$ cat config.mk
export PLATFORM = asap7
export DESIGN_NAME = result_decoder
export DESIGN_NICKNAME = d
export VERILOG_FILES = /design/src/rtl/result_decoder.sv
export SDC_FILE = /design/constraint.sdc
export NUM_CORES = 1
export LEC_CHECK = 0
export ABC_AREA = 1
export BUFFER_PORTS_ARGS = -buffer_cell BUFx2_ASAP7_75t_R
export CAP_MARGIN = 40
export CORE_UTILIZATION = 55
export CORNER = TC
export DETAILED_ROUTE_END_ITERATION = 16
export HOLD_SLACK_MARGIN = 6.0
export PLACE_DENSITY = 0.78
export REMOVE_ABC_BUFFERS = 1
export SKIP_CTS_REPAIR_TIMING = 1
export SLEW_MARGIN = 5
export SYNTH_ARGS = -nofsm -noshare
export SYNTH_HDL_FRONTEND = slang
export SYNTH_SLANG_ARGS = --single-unit
$ cat constraint.sdc
# times in ps, capacitances in fF
create_clock -name clock -period 480 [get_ports clock]
set_input_delay 24 -clock clock [delete_from_list [all_inputs] [get_ports clock]]
set_output_delay 24 -clock clock [all_outputs]
set_load 5 [all_outputs]
$ cat src/rtl/result_decoder.sv
// result_decoder: inverts the operation unit's 9-bit result back to an
// 8-bit operand, or flags the result as unreachable for the given op.
// Ops 00/01/10 resolve in one cycle. Op 11 (popcount) builds its minimal
// preimage one bit per cycle in a shift accumulator.
module result_decoder (
    input  logic       clock,
    input  logic       reset_n,
    input  logic       in_valid,
    output logic       in_ready,
    input  logic [8:0] in_result,
    input  logic [1:0] in_op,
    output logic       out_valid,
    input  logic       out_ready,
    output logic [7:0] out_data,
    output logic       out_error
);

    typedef enum logic [1:0] {
        IDLE  = 2'd0,
        SHIFT = 2'd1,
        HOLD  = 2'd2
    } state_t;

    state_t     state_reg, state_next;
    logic [7:0] acc_reg, acc_next;
    logic [3:0] count_reg, count_next;
    logic [7:0] data_reg, data_next;
    logic       error_reg, error_next;

    // Single-cycle inverse of the incoming request. Op 11 only reports its
    // error flag here; the operand itself comes from the serial path (r=0
    // and the error case both resolve to data 0).
    logic [7:0] inv_data;
    logic       inv_error;

    // Combinational inverse rules for each op code
    always_comb begin
        inv_data  = 8'h00;
        inv_error = 1'b0;
        case (in_op)
            2'b00: begin
                if (in_result[8]) inv_error = 1'b1;
                else              inv_data  = in_result[7:0];
            end
            2'b01: begin
                // Valid window 2..257; modulo-256 subtraction of the low
                // byte gives r-2 truncated to 8 bits across the whole window.
                if (in_result < 9'd2 || in_result > 9'd257) inv_error = 1'b1;
                else inv_data = in_result[7:0] - 8'd2;
            end
            2'b10: begin
                if (in_result[0]) inv_error = 1'b1;
                else              inv_data  = in_result[8:1];
            end
            default: begin
                if (in_result > 9'd8) inv_error = 1'b1;
            end
        endcase
    end

    // Next-state, accumulator and response-register logic
    always_comb begin
        state_next = state_reg;
        acc_next   = acc_reg;
        count_next = count_reg;
        data_next  = data_reg;
        error_next = error_reg;
        case (state_reg)
            IDLE: begin
                if (in_valid) begin
                    if (in_op == 2'b11 && !inv_error && in_result != 9'd0) begin
                        // Popcount r in 1..8: start with a single one and
                        // shift in r-1 more ones.
                        acc_next   = 8'h01;
                        count_next = in_result[3:0] - 4'd1;
                        if (in_result[3:0] == 4'd1) begin
                            data_next  = 8'h01;
                            error_next = 1'b0;
                            state_next = HOLD;
                        end else begin
                            state_next = SHIFT;
                        end
                    end else begin
                        data_next  = inv_data;
                        error_next = inv_error;
                        state_next = HOLD;
                    end
                end
            end
            SHIFT: begin
                acc_next   = {acc_reg[6:0], 1'b1};
                count_next = count_reg - 4'd1;
                // The output register is only written on the edge entering HOLD
                if (count_reg == 4'd1) begin
                    data_next  = {acc_reg[6:0], 1'b1};
                    error_next = 1'b0;
                    state_next = HOLD;
                end
            end
            HOLD: begin
                if (out_ready) state_next = IDLE;
            end
            default: begin
                state_next = IDLE;
            end
        endcase
    end

    // State and datapath registers with asynchronous active-low reset
    always_ff @(posedge clock or negedge reset_n) begin
        if (!reset_n) begin
            state_reg <= IDLE;
            acc_reg   <= 8'h00;
            count_reg <= 4'd0;
            data_reg  <= 8'h00;
            error_reg <= 1'b0;
        end else begin
            state_reg <= state_next;
            acc_reg   <= acc_next;
            count_reg <= count_next;
            data_reg  <= data_next;
            error_reg <= error_next;
        end
    end

    // Handshake flags are decoded from the state register alone
    assign in_ready  = (state_reg == IDLE);
    assign out_valid = (state_reg == HOLD);
    assign out_data  = data_reg;
    assign out_error = error_reg;

endmodule

==> run summary, run 1 <==
FLOORPLAN
--------------------------------------------------------------------------------
Area inside the core boundary                                        47.39 sq um
Overall die area                                                     81.83 sq um
Effective utilization at floorplan                                        57.63%
Vertical extent of the die                                              9.046 um
Ports                                                                         26
Row Count                                                                     25
Floorplan die width                                                     9.046 um

CTS
--------------------------------------------------------------------------------
Longest Clk Path Bufs                                                          2
Clock root cell                                                     BUFx2_ASAP7_75t_R
Clock sink count                                                              22
Total CTS buffers                                                              3
CTS tree                                                                    done
Reg clk slew, reported paths                                               39 ps
Deepest level of the CTS H-tree                                                1
Worst-Skew Late Latency                                                    49 ps

WORST SETUP PATH
--------------------------------------------------------------------------------
Number of cells on the critical path                                           8
Buf+Inv Stages, Crit Path                                                      2
CP delay by family, top                                             compound AO/OA/AOI/OAI gates
Worst reg2reg endpoint                                              out_error$_DFFE_PN0P_
Worst endpoint data arrival time                                          428 ps
Most repeated library cell on the critical path                     OAI21x1_ASAP7_75t_R
Kind of start point of the critical path                                register
Launch point of the worst path                                      state_reg[1]$_DFFE_PN0P_
Worst Setup End Kind                                                    register
Register-to-Register Path Depth                                                8
R2r setup slk                                                              94 ps
Endpoint of the worst setup timing path                             out_error$_DFFE_PN0P_
Maximum net fanout on the critical path                                       19
Worst Path Required                                                       522 ps
Source of the worst register-to-register timing path                state_reg[1]$_DFFE_PN0P_
Standard cell with the maximum stage delay on the critical path     DFFASRHQNx1_ASAP7_75t_R
Cell breakdown of the critical path                                 INVx2 -> NOR2x2 -> INVx1 -> AO21x1 -> AND2x2 -> OAI21x1 -> NAND2x1 -> OAI21x1
Largest incremental delay on the critical path                             86 ps
Worst Path Class, Setup                                             register to register

ROUTE
--------------------------------------------------------------------------------
Total wirelength of the detailed-routed design                            451 um
Wire per inst                                                           1.450 um
Post-detailed-route count of antenna-violating nets                            0
DRC                                                                            0
Detailed-routed wire length on M3                                         218 um
Via count                                                                   1857
M4 Wirelength                                                              38 um
Avg Vias per Cell                                                          5.971
Pre-Repair DR Iteration Count                                                  3
Routed M2 length                                                          180 um
Number of DRC violations after detailed-routing iteration 0                   25

JOB
--------------------------------------------------------------------------------
Max-cap viol count                                                             0

YOSYS
--------------------------------------------------------------------------------
Post-synth cell types                                                         31
Number of warnings reported in the yosys synthesis log                         1
Sequential-to-total area share from yosys stat                            30.54%
Number of flip-flops and latches in the synthesized netlist                   22
Synthesized netlist cell count                                               214
Most used flip-flop cell after synthesis                            DFFASRHQNx1_ASAP7_75t_R
Netlist Area Pre-Place                                               27.31 sq um
Asr flop ratio synth                                                      100.0%
Avg Cell Area, Syn                                                  0.1276 sq um

TIMING
--------------------------------------------------------------------------------
Slew of the pin with the lowest slew margin                             208.8 ps
F_max                                                                   2590 MHz
Final critical-path share of the clock period                             80.43%
Fin Setup TNS                                                               0 ps
Number of max-slew violations in the final report                              0
Final setup violation count                                                    0
Final hold viol count                                                          0
Largest clock skew in the final design                                  5.126 ps
Unrepaired setup endpoints after global routing                               no
Minimum hold slack                                                      8.091 ps
Max_slew headroom                                                         34.75%
Post-layout min period                                                  386.1 ps

PLACEMENT
--------------------------------------------------------------------------------
Number of buffers inserted by port buffering                                  25
Placement Cell Area                                                  30.65 sq um
HPWL after detailed placement                                           378.7 um
Final RePlAce weighted congestion                                         0.5101

STATUS
--------------------------------------------------------------------------------
Outcome                                                             complete, no violations

GLOBAL ROUTE
--------------------------------------------------------------------------------
Sum of overflow across all layers after global routing                         0
Total global-route track usage                                            7.757%
Via count of the first global-routing pass                                  1803
First-pass GRT wire length                                                801 um
Pin count of the biggest net entering global routing                          23

POWER
--------------------------------------------------------------------------------
Power density over cell area                                        9184 nW/um^2
Leakage power total                                                     21.20 nW
Worst IR Drop VDD                                                       1.997 mV
Overall power                                                        0.0002878 W

FINAL LAYOUT
--------------------------------------------------------------------------------
Area used by sequential logic in the layout                          8.340 sq um
Fraction of final layout cells with drive strength greater than 1         27.97%
Diode count                                                                    0
Area of combinational cells with multiple inputs                     16.21 sq um
# fillers                                                                    288
Final instance area                                                  31.33 sq um
Max reg flops                                                                  8
Net total in the final layout                                                277
P&R area growth vs syn                                                    14.74%

HOLD PATH
--------------------------------------------------------------------------------
Class of the most critical hold timing path                         input pin to register

metal layers:
metal  share of wire (%)  track usage, %
M7                     0               0
M6                     0               0
M5                   2.9           2.454
M4                   8.4           1.771
M3                    48           15.09
M2                    40           18.51
worst min-delay path, cell delays in order:
cell	delay, ps
BUFx2_ASAP7_75t_R	22
AOI211x1_ASAP7_75t_R	19
OAI21x1_ASAP7_75t_R	11
stage by stage:
stage	setup slack, ps	std cells	util, %
floorplan	135.0	228	-
global placement	113.4	303	64.68
detailed placement	103.6	303	64.68
CTS	95.08	307	65.51
global route	74.64	311	66.12
finish	93.91	311	66.12
synth_stat cells, types with 5 or more instances:
| cell | count | area [sq um] |
|---|---|---|
| AND2x2_ASAP7_75t_R | 6 | 0.5249 |
| AND3x1_ASAP7_75t_R | 6 | 0.5249 |
| AO21x1_ASAP7_75t_R | 12 | 1.050 |
| AOI21x1_ASAP7_75t_R | 14 | 1.633 |
| DFFASRHQNx1_ASAP7_75t_R | 22 | 8.340 |
| INVx1_ASAP7_75t_R | 32 | 1.400 |
| NAND2x1_ASAP7_75t_R | 26 | 2.274 |
| NOR2x1_ASAP7_75t_R | 5 | 0.4374 |
| NOR2x2_ASAP7_75t_R | 7 | 1.021 |
| OA21x2_ASAP7_75t_R | 11 | 1.123 |
| OAI21x1_ASAP7_75t_R | 29 | 3.383 |
| OR3x1_ASAP7_75t_R | 8 | 0.6998 |
power by group:
group	switching, W	internal [W]	total (W)
clock	0.0000165	0.0000135	0.0000300
combinational	0.000103	0.0000557	0.000158
sequential	0.0000170	0.0000825	0.0000995
placed cells by master (no fill, tap or decap):
cell type	count
INVx1_ASAP7_75t_R	32
BUFx2_ASAP7_75t_R	32
OAI21x1_ASAP7_75t_R	29
NAND2x1_ASAP7_75t_R	26
DFFASRHQNx1_ASAP7_75t_R	22
TIEHIx1_ASAP7_75t_R	22
AOI21x1_ASAP7_75t_R	14
AO21x1_ASAP7_75t_R	12
OA21x2_ASAP7_75t_R	11
OR3x1_ASAP7_75t_R	8
NOR2x2_ASAP7_75t_R	7
AND2x2_ASAP7_75t_R	6
AND3x1_ASAP7_75t_R	6
NOR2x1_ASAP7_75t_R	5
NAND2x2_ASAP7_75t_R	4
NAND3x1_ASAP7_75t_R	4
AO22x1_ASAP7_75t_R	4
INVx2_ASAP7_75t_R	3
INVx5_ASAP7_75t_R	2
NOR3x1_ASAP7_75t_R	2
XNOR2x2_ASAP7_75t_R	2
NOR3x2_ASAP7_75t_R	1
INVx3_ASAP7_75t_R	1
AND2x4_ASAP7_75t_R	1
XOR2x2_ASAP7_75t_R	1
AO31x2_ASAP7_75t_R	1
AOI211x1_ASAP7_75t_R	1
AO221x1_ASAP7_75t_R	1
BUFx8_ASAP7_75t_R	1
how the worst min path moves through the flow:
stage,end,cells past startpoint,slack [ps],from
after floorplan,acc_reg[0]$_DFFE_PN0P_,0,3,reset_n
after global placement,state_reg[1]$_DFFE_PN0P_,2,38,out_ready
after detailed placement,state_reg[1]$_DFFE_PN0P_,2,38,out_ready
after CTS,state_reg[1]$_DFFE_PN0P_,2,-23,out_ready
after global routing,out_data[0]$_DFFE_PN0P_,3,9,in_result[0]
final,out_data[0]$_DFFE_PN0P_,3,8,in_result[0]
cell type report:
| class | instances | share of cell area [%] |
|---|---|---|
| inverters | 38 | 5.910 |
| clock buffers | 4 | 1.256 |
| well taps | 50 | 4.653 |
| flip-flops and latches | 22 | 26.62 |
| tie cells | 22 | 3.071 |
| repair buffers | 29 | 6.747 |
| multi-input cells | 146 | 51.75 |
cell families after synthesis:
group / Yosys count / synth area share [%]
buffers and inverters: 45 / 9.931
AO/OA/AOI/OAI: 73 / 30.27
XOR/XNOR: 3 / 1.762
flip-flops: 22 / 30.54
other: 1 / 0.1602
AND/OR/NAND/NOR: 70 / 27.34
No activity file was read; power rests on OpenSTA's default activity.
==> run 2, diff against run 1 <==
==> constraint.sdc (replaced) <==
# times in ps, capacitances in fF
create_clock -name clock -period 380 [get_ports clock]
set_input_delay 19 -clock clock [delete_from_list [all_inputs] [get_ports clock]]
set_output_delay 19 -clock clock [all_outputs]
set_load 5 [all_outputs]
==> run 2 against run 1 <==
Net effect:
- final cell count grew 1.6%
- cell area grew 1.2%
- worst setup slack lost 49 ps
- sequential share of layout area shrank 0.32 points
- first-iteration DRC count grew 8.0%
- core utilization grew 0.80 points
- clock power shrank 7.3%
==> run summary, run 2 (synthesized netlist as in run 1, its figures left out) <==
STATUS
--------------------------------------------------------------------------------
Outcome                                                             complete, no violations

ROUTE
--------------------------------------------------------------------------------
DRC                                                                            0
Wire per inst                                                           1.472 um
Via count                                                                   1940
Avg Vias per Cell                                                          6.139
Post-detailed-route count of antenna-violating nets                            0
Number of DRC violations after detailed-routing iteration 0                   27
Pre-Repair DR Iteration Count                                                  3
Total wirelength of the detailed-routed design                            465 um

FINAL LAYOUT
--------------------------------------------------------------------------------
Net total in the final layout                                                283
Area of combinational cells with multiple inputs                     16.21 sq um
Final Non-Filler Cells                                                       316
Area used by sequential logic in the layout                          8.340 sq um
Max reg flops                                                                  8
P&R area growth vs syn                                                    16.13%
Final Core Density                                                        66.92%
Fraction of final layout cells with drive strength greater than 1         29.32%
Commonest non-fill, non-tap cells in the layout                     BUFx2_ASAP7_75t_R, INVx1_ASAP7_75t_R, OAI21x1_ASAP7_75t_R
# fillers                                                                    280
Final instance area                                                  31.71 sq um
Most common cell after layout, fill and taps aside                  BUFx2_ASAP7_75t_R
Diode count                                                                    0

CTS
--------------------------------------------------------------------------------
Deepest level of the CTS H-tree                                                1
Worst-Skew Late Latency                                                    47 ps
Clock root cell                                                     BUFx2_ASAP7_75t_R
Longest Clk Path Bufs                                                          2
Clock sink count                                                              22
Total CTS buffers                                                              3
Reg clk slew, reported paths                                               36 ps
CTS tree                                                                    done

TIMING
--------------------------------------------------------------------------------
Number of max-slew violations in the final report                              0
F_max                                                                   2983 MHz
Max_slew headroom                                                         68.62%
Final setup violation count                                                    0
Fin Setup TNS                                                               0 ps
Final critical-path share of the clock period                             88.21%
Final hold viol count                                                          0
Post-layout min period                                                  335.2 ps
Slew of the pin with the lowest slew margin                             100.4 ps
Largest clock skew in the final design                                  4.738 ps
Fin worst setup slack                                                   44.81 ps
Unrepaired setup endpoints after global routing                               no

WORST SETUP PATH
--------------------------------------------------------------------------------
Buf+Inv Stages, Crit Path                                                      4
Source of the worst register-to-register timing path                state_reg[1]$_DFFE_PN0P_
Cell breakdown of the critical path                                 INVx2 -> NOR2x2 -> INVx1 -> AO21x1 -> AND2x2 -> OAI21x1 -> BUFx6f -> OAI21x1 -> BUFx2
Worst Setup End Kind                                                    register
Kind of start point of the critical path                                register
CP delay by family, top                                             buffers and inverters
Largest incremental delay on the critical path                             86 ps
Worst Path Class, Setup                                             register to register
Register-to-Register Path Depth                                                9
R2r setup slk                                                              45 ps
Worst Path Required                                                       416 ps
Maximum net fanout on the critical path                                       11
Standard cell with the maximum stage delay on the critical path     DFFASRHQNx1_ASAP7_75t_R
Worst reg2reg endpoint                                              state_reg[1]$_DFFE_PN0P_
Worst endpoint data arrival time                                          371 ps
Most repeated library cell on the critical path                     OAI21x1_ASAP7_75t_R

FLOORPLAN
--------------------------------------------------------------------------------
Effective utilization at floorplan                                        57.63%
Row Count                                                                     25
Ports                                                                         26
Area inside the core boundary                                        47.39 sq um
Vertical extent of the die                                              9.046 um
Floorplan die width                                                     9.046 um
Overall die area                                                     81.83 sq um

PLACEMENT
--------------------------------------------------------------------------------
Placement Cell Area                                                  31.06 sq um
HPWL after detailed placement                                           388.5 um
Final RePlAce weighted congestion                                         0.5285
Number of buffers inserted by port buffering                                  25
Worst setup slack before clock tree synthesis                           56.99 ps
Placed Cells                                                                 307

GLOBAL ROUTE
--------------------------------------------------------------------------------
Total global-route track usage                                            7.438%
First-pass GRT wire length                                                772 um
Pin count of the biggest net entering global routing                          23
Sum of overflow across all layers after global routing                         0
Via count of the first global-routing pass                                  1756

POWER
--------------------------------------------------------------------------------
Worst IR Drop VDD                                                       2.191 mV
Clk network pwr share                                                       7.7%
Leakage power total                                                     21.89 nW
Sequential share of power                                                  34.4%
Switching share of power                                                  47.91%
Power density over cell area                                        11430 nW/um^2
Cell internal pwr                                                    0.0001888 W
Part of the power in combinational logic                                   58.0%
Net switching power                                                  0.0001737 W

HOLD PATH
--------------------------------------------------------------------------------
Class of the most critical hold timing path                         input pin to asynchronous set/reset pin

JOB
--------------------------------------------------------------------------------
Max-cap viol count                                                             0

## run 2: worst max path at each step
stage	start	to	slack (ps)	depth (start not counted)
3_5_place_dp	state_reg[1]$_DFFE_PN0P_	out_data[1]$_DFFE_PN0P_	57	8
2_1_floorplan	state_reg[1]$_DFFE_PN0P_	out_data[0]$_DFFE_PN0P_	35	8
3_3_place_gp	state_reg[1]$_DFFE_PN0P_	out_data[1]$_DFFE_PN0P_	64	8
4_1_cts	state_reg[1]$_DFFE_PN0P_	out_data[1]$_DFFE_PN0P_	55	8
6_report	state_reg[1]$_DFFE_PN0P_	state_reg[1]$_DFFE_PN0P_	45	9
5_1_grt	state_reg[1]$_DFFE_PN0P_	state_reg[1]$_DFFE_PN0P_	36	9
## run 2: worst register-to-register path, stage delays in order, from the launching register on
cell                     delay (ps)
DFFASRHQNx1_ASAP7_75t_R          86
INVx2_ASAP7_75t_R                32
NOR2x2_ASAP7_75t_R               17
INVx1_ASAP7_75t_R                27
AO21x1_ASAP7_75t_R               28
AND2x2_ASAP7_75t_R               24
OAI21x1_ASAP7_75t_R              38
BUFx6f_ASAP7_75t_R               43
OAI21x1_ASAP7_75t_R              11
BUFx2_ASAP7_75t_R                19
## run 2: final cells by class
class	count	share of cell area [%]
tap	50	4.598
timing repair buffer	35	8.414
tie	22	3.034
inverter	38	5.839
sequential	22	26.30
clock buffer	3	0.6897
multi-input combinational	146	51.13
## run 2: power by group through the flow
stage                     combinational (W)  sequential [W]   clock, W
after detailed placement           0.000208        0.000127          0
after global routing               0.000220        0.000126  0.0000296
final                              0.000210        0.000125  0.0000278
after global placement             0.000206        0.000127          0
after CTS                          0.000209        0.000124  0.0000275
after floorplan                    0.000163        0.000125          0
## run 2: layer usage
layer / wire length [um] / GRT usage (%) / up-vias
M7: 0 / 0 / -
M6: 0 / 0 / 0
M5: 10 / 1.963 / 0
M4: 47 / 1.667 / 10
M3: 237 / 15.17 / 95
M2: 170 / 17.23 / 1056
M1: - / - / 779
## run 2: per-stage QoR
| stage | power (W) | hold slack, ps |
|---|---|---|
| after floorplan | 0.0002883 | -2.163 |
| after global placement | 0.0003328 | 33.06 |
| after detailed placement | 0.0003348 | 32.68 |
| after CTS | 0.0003605 | -24.51 |
| after global routing | 0.0003753 | 12.59 |
| final | 0.0003625 | 9.622 |
==> run 3, diff against run 2 <==
--- a/config.mk
+++ b/config.mk
@@ -8,11 +8,11 @@
 export ABC_AREA = 1
 export BUFFER_PORTS_ARGS = -buffer_cell BUFx2_ASAP7_75t_R
 export CAP_MARGIN = 40
-export CORE_UTILIZATION = 55
+export CORE_UTILIZATION = 54
 export CORNER = TC
 export DETAILED_ROUTE_END_ITERATION = 16
 export HOLD_SLACK_MARGIN = 6.0
-export PLACE_DENSITY = 0.78
+export PLACE_DENSITY = 0.76
 export REMOVE_ABC_BUFFERS = 1
 export SKIP_CTS_REPAIR_TIMING = 1
 export SLEW_MARGIN = 5
==> run 3 against run 2 <==
Net effect:
- cell area about the same
- critical path depth unchanged
- combinational power is 2% lower
- global-route usage hardly changed
- hold slack got worse by 2.4 ps
- total power increased by 0.20%
- critical endpoint unchanged
- largest cell class unchanged
- highest routed layer unchanged
==> run summary, run 3 (synthesized netlist as in run 1, its figures left out) <==
FINAL LAYOUT
--------------------------------------------------------------------------------
Final Non-Filler Cells                                                       318
Diode count                                                                    0
P&R area growth vs syn                                                    16.07%
Fraction of final layout cells with drive strength greater than 1         29.32%
Max reg flops                                                                  8
Commonest non-fill, non-tap cells in the layout                     BUFx2_ASAP7_75t_R, INVx1_ASAP7_75t_R, OAI21x1_ASAP7_75t_R
Final instance area                                                  31.70 sq um
Most common cell after layout, fill and taps aside                  BUFx2_ASAP7_75t_R
Net total in the final layout                                                282

POWER
--------------------------------------------------------------------------------
Sequential share of power                                                  34.6%
Part of the power in combinational logic                                   56.8%
Power density over cell area                                        11460 nW/um^2
Clk network pwr share                                                       8.5%
Net switching power                                                  0.0001750 W
Worst IR Drop VDD                                                       2.125 mV
Leakage power total                                                     21.61 nW
Switching share of power                                                  48.18%
Overall power                                                        0.0003632 W
Cell internal pwr                                                    0.0001882 W

CTS
--------------------------------------------------------------------------------
Clock root cell                                                     BUFx2_ASAP7_75t_R
Longest Clk Path Bufs                                                          2
CTS tree                                                                    done
Worst-Skew Late Latency                                                    49 ps
Reg clk slew, reported paths                                               40 ps
Total CTS buffers                                                              3
Deepest level of the CTS H-tree                                                1
Clock sink count                                                              22

TIMING
--------------------------------------------------------------------------------
Fin worst setup slack                                                   62.12 ps
Unrepaired setup endpoints after global routing                               no
Post-layout min period                                                  317.9 ps
Fin Setup TNS                                                               0 ps
Number of max-slew violations in the final report                              0
F_max                                                                   3146 MHz
Slew of the pin with the lowest slew margin                             96.22 ps
Largest clock skew in the final design                                  4.819 ps
Final critical-path share of the clock period                             83.65%
Final setup violation count                                                    0
Max_slew headroom                                                         69.93%
Final hold viol count                                                          0

FLOORPLAN
--------------------------------------------------------------------------------
Effective utilization at floorplan                                        54.99%
Ports                                                                         26
Area inside the core boundary                                        49.66 sq um
Floorplan die width                                                     9.111 um
Row Count                                                                     26
Overall die area                                                     83.01 sq um
Vertical extent of the die                                              9.111 um

WORST SETUP PATH
--------------------------------------------------------------------------------
Worst Path Required                                                       418 ps
Worst Setup End Kind                                                    register
Worst Path Class, Setup                                             register to register
Most repeated library cell on the critical path                     OAI21x1_ASAP7_75t_R
Kind of start point of the critical path                                register
Cell breakdown of the critical path                                 INVx2 -> NOR2x2 -> INVx1 -> AO21x1 -> AND2x2 -> OAI21x1 -> BUFx3 -> OAI21x1 -> BUFx2
Worst endpoint data arrival time                                          356 ps
Standard cell with the maximum stage delay on the critical path     DFFASRHQNx1_ASAP7_75t_R
Maximum net fanout on the critical path                                        9
Largest incremental delay on the critical path                             87 ps

ROUTE
--------------------------------------------------------------------------------
Detailed-routed wire length on M3                                         230 um
Avg Vias per Cell                                                          6.088
Via count                                                                   1936
Total wirelength of the detailed-routed design                            458 um
Post-detailed-route count of antenna-violating nets                            0
M4 Wirelength                                                              36 um
Wire per inst                                                           1.440 um
Number of DRC violations after detailed-routing iteration 0                   26
DRC                                                                            0
Pre-Repair DR Iteration Count                                                  2
Routed M2 length                                                          181 um

PLACEMENT
--------------------------------------------------------------------------------
Worst setup slack before clock tree synthesis                           68.95 ps
Placed Cells                                                                 308
HPWL after detailed placement                                           385.8 um
Final RePlAce weighted congestion                                         0.5182
Number of buffers inserted by port buffering                                  25
Placement Cell Area                                                  30.97 sq um

STATUS
--------------------------------------------------------------------------------
Outcome                                                             complete, no violations

GLOBAL ROUTE
--------------------------------------------------------------------------------
First-pass GRT wire length                                                784 um
Sum of overflow across all layers after global routing                         0
Pin count of the biggest net entering global routing                          23
Via count of the first global-routing pass                                  1791
Total global-route track usage                                            7.460%

JOB
--------------------------------------------------------------------------------
Max-cap viol count                                                             0

HOLD PATH
--------------------------------------------------------------------------------
Class of the most critical hold timing path                         input pin to asynchronous set/reset pin

-- run 3: cell count changes in the layout (fill, tap and decap cells not counted) --
cell,change
BUFx6f_ASAP7_75t_R,-1
INVx3_ASAP7_75t_R,+1
-- run 3: power by group through the flow --
| stage | combinational, W | sequential [W] | clock, W |
|---|---|---|---|
| floorplan | 0.000163 | 0.000125 | 0 |
| global placement | 0.000203 | 0.000128 | 0 |
| detailed placement | 0.000204 | 0.000128 | 0 |
| CTS | 0.000205 | 0.000126 | 0.0000312 |
| global route | 0.000216 | 0.000128 | 0.0000326 |
| finish | 0.000206 | 0.000126 | 0.0000309 |
-- run 3: routing by layer --
metal | share of wire [%] | GRT usage, %
M7 | 0 | 0
M6 | 0 | 0
M5 | 2.0 | 1.826
M4 | 7.9 | 1.799
M3 | 50 | 15.08
M2 | 40 | 17.46
-- run 3: final cells by class --
cell class | instances | area [sq um]
multi-input cells | 146 | 16.21
flip-flops and latches | 22 | 8.340
tie cells | 22 | 0.9623
repair buffers | 34 | 2.522
inverters | 38 | 1.852
well taps | 52 | 1.516
clock inverters | 1 | 0.07290
fillers | 298 | 17.96
clock buffers | 3 | 0.2187
-- run 3: per-stage QoR --
step,util [%],hold slack (ps)
CTS,62.95,-28.43
global route,63.83,8.491
floorplan,-,-2.163
global placement,62.36,33.23
finish,63.83,7.203
detailed placement,62.36,33.04
-- run 3: final timing paths --
| path | startpoint | endpoint | slack, ps | cells past startpoint |
|---|---|---|---|---|
| worst max-delay path | state_reg[1]$_DFFE_PN0P_ | state_reg[1]$_DFFE_PN0P_ | 62 | 9 |
| worst min-delay path | reset_n | acc_reg[4]$_DFFE_PN0P_ | 7 | 3 |
| worst max register to register | state_reg[1]$_DFFE_PN0P_ | state_reg[1]$_DFFE_PN0P_ | 62 | 9 |
| worst min register to register | acc_reg[4]$_DFFE_PN0P_ | acc_reg[4]$_DFFE_PN0P_ | 55 | 1 |
| max in group asynchronous | reset_n | state_reg[1]$_DFFE_PN0P_ | 347 | 3 |
| min in group clock | in_result[0] | out_data[0]$_DFFE_PN0P_ | 18 | 4 |
-- run 3: critical path, delay by kind of cell (launching register included) --
kind,cells,cell delay (ps)
buffers and inverters,4,116
flip-flops,1,87
AO/OA/AOI/OAI,3,52
AND/OR/NAND/NOR,2,49
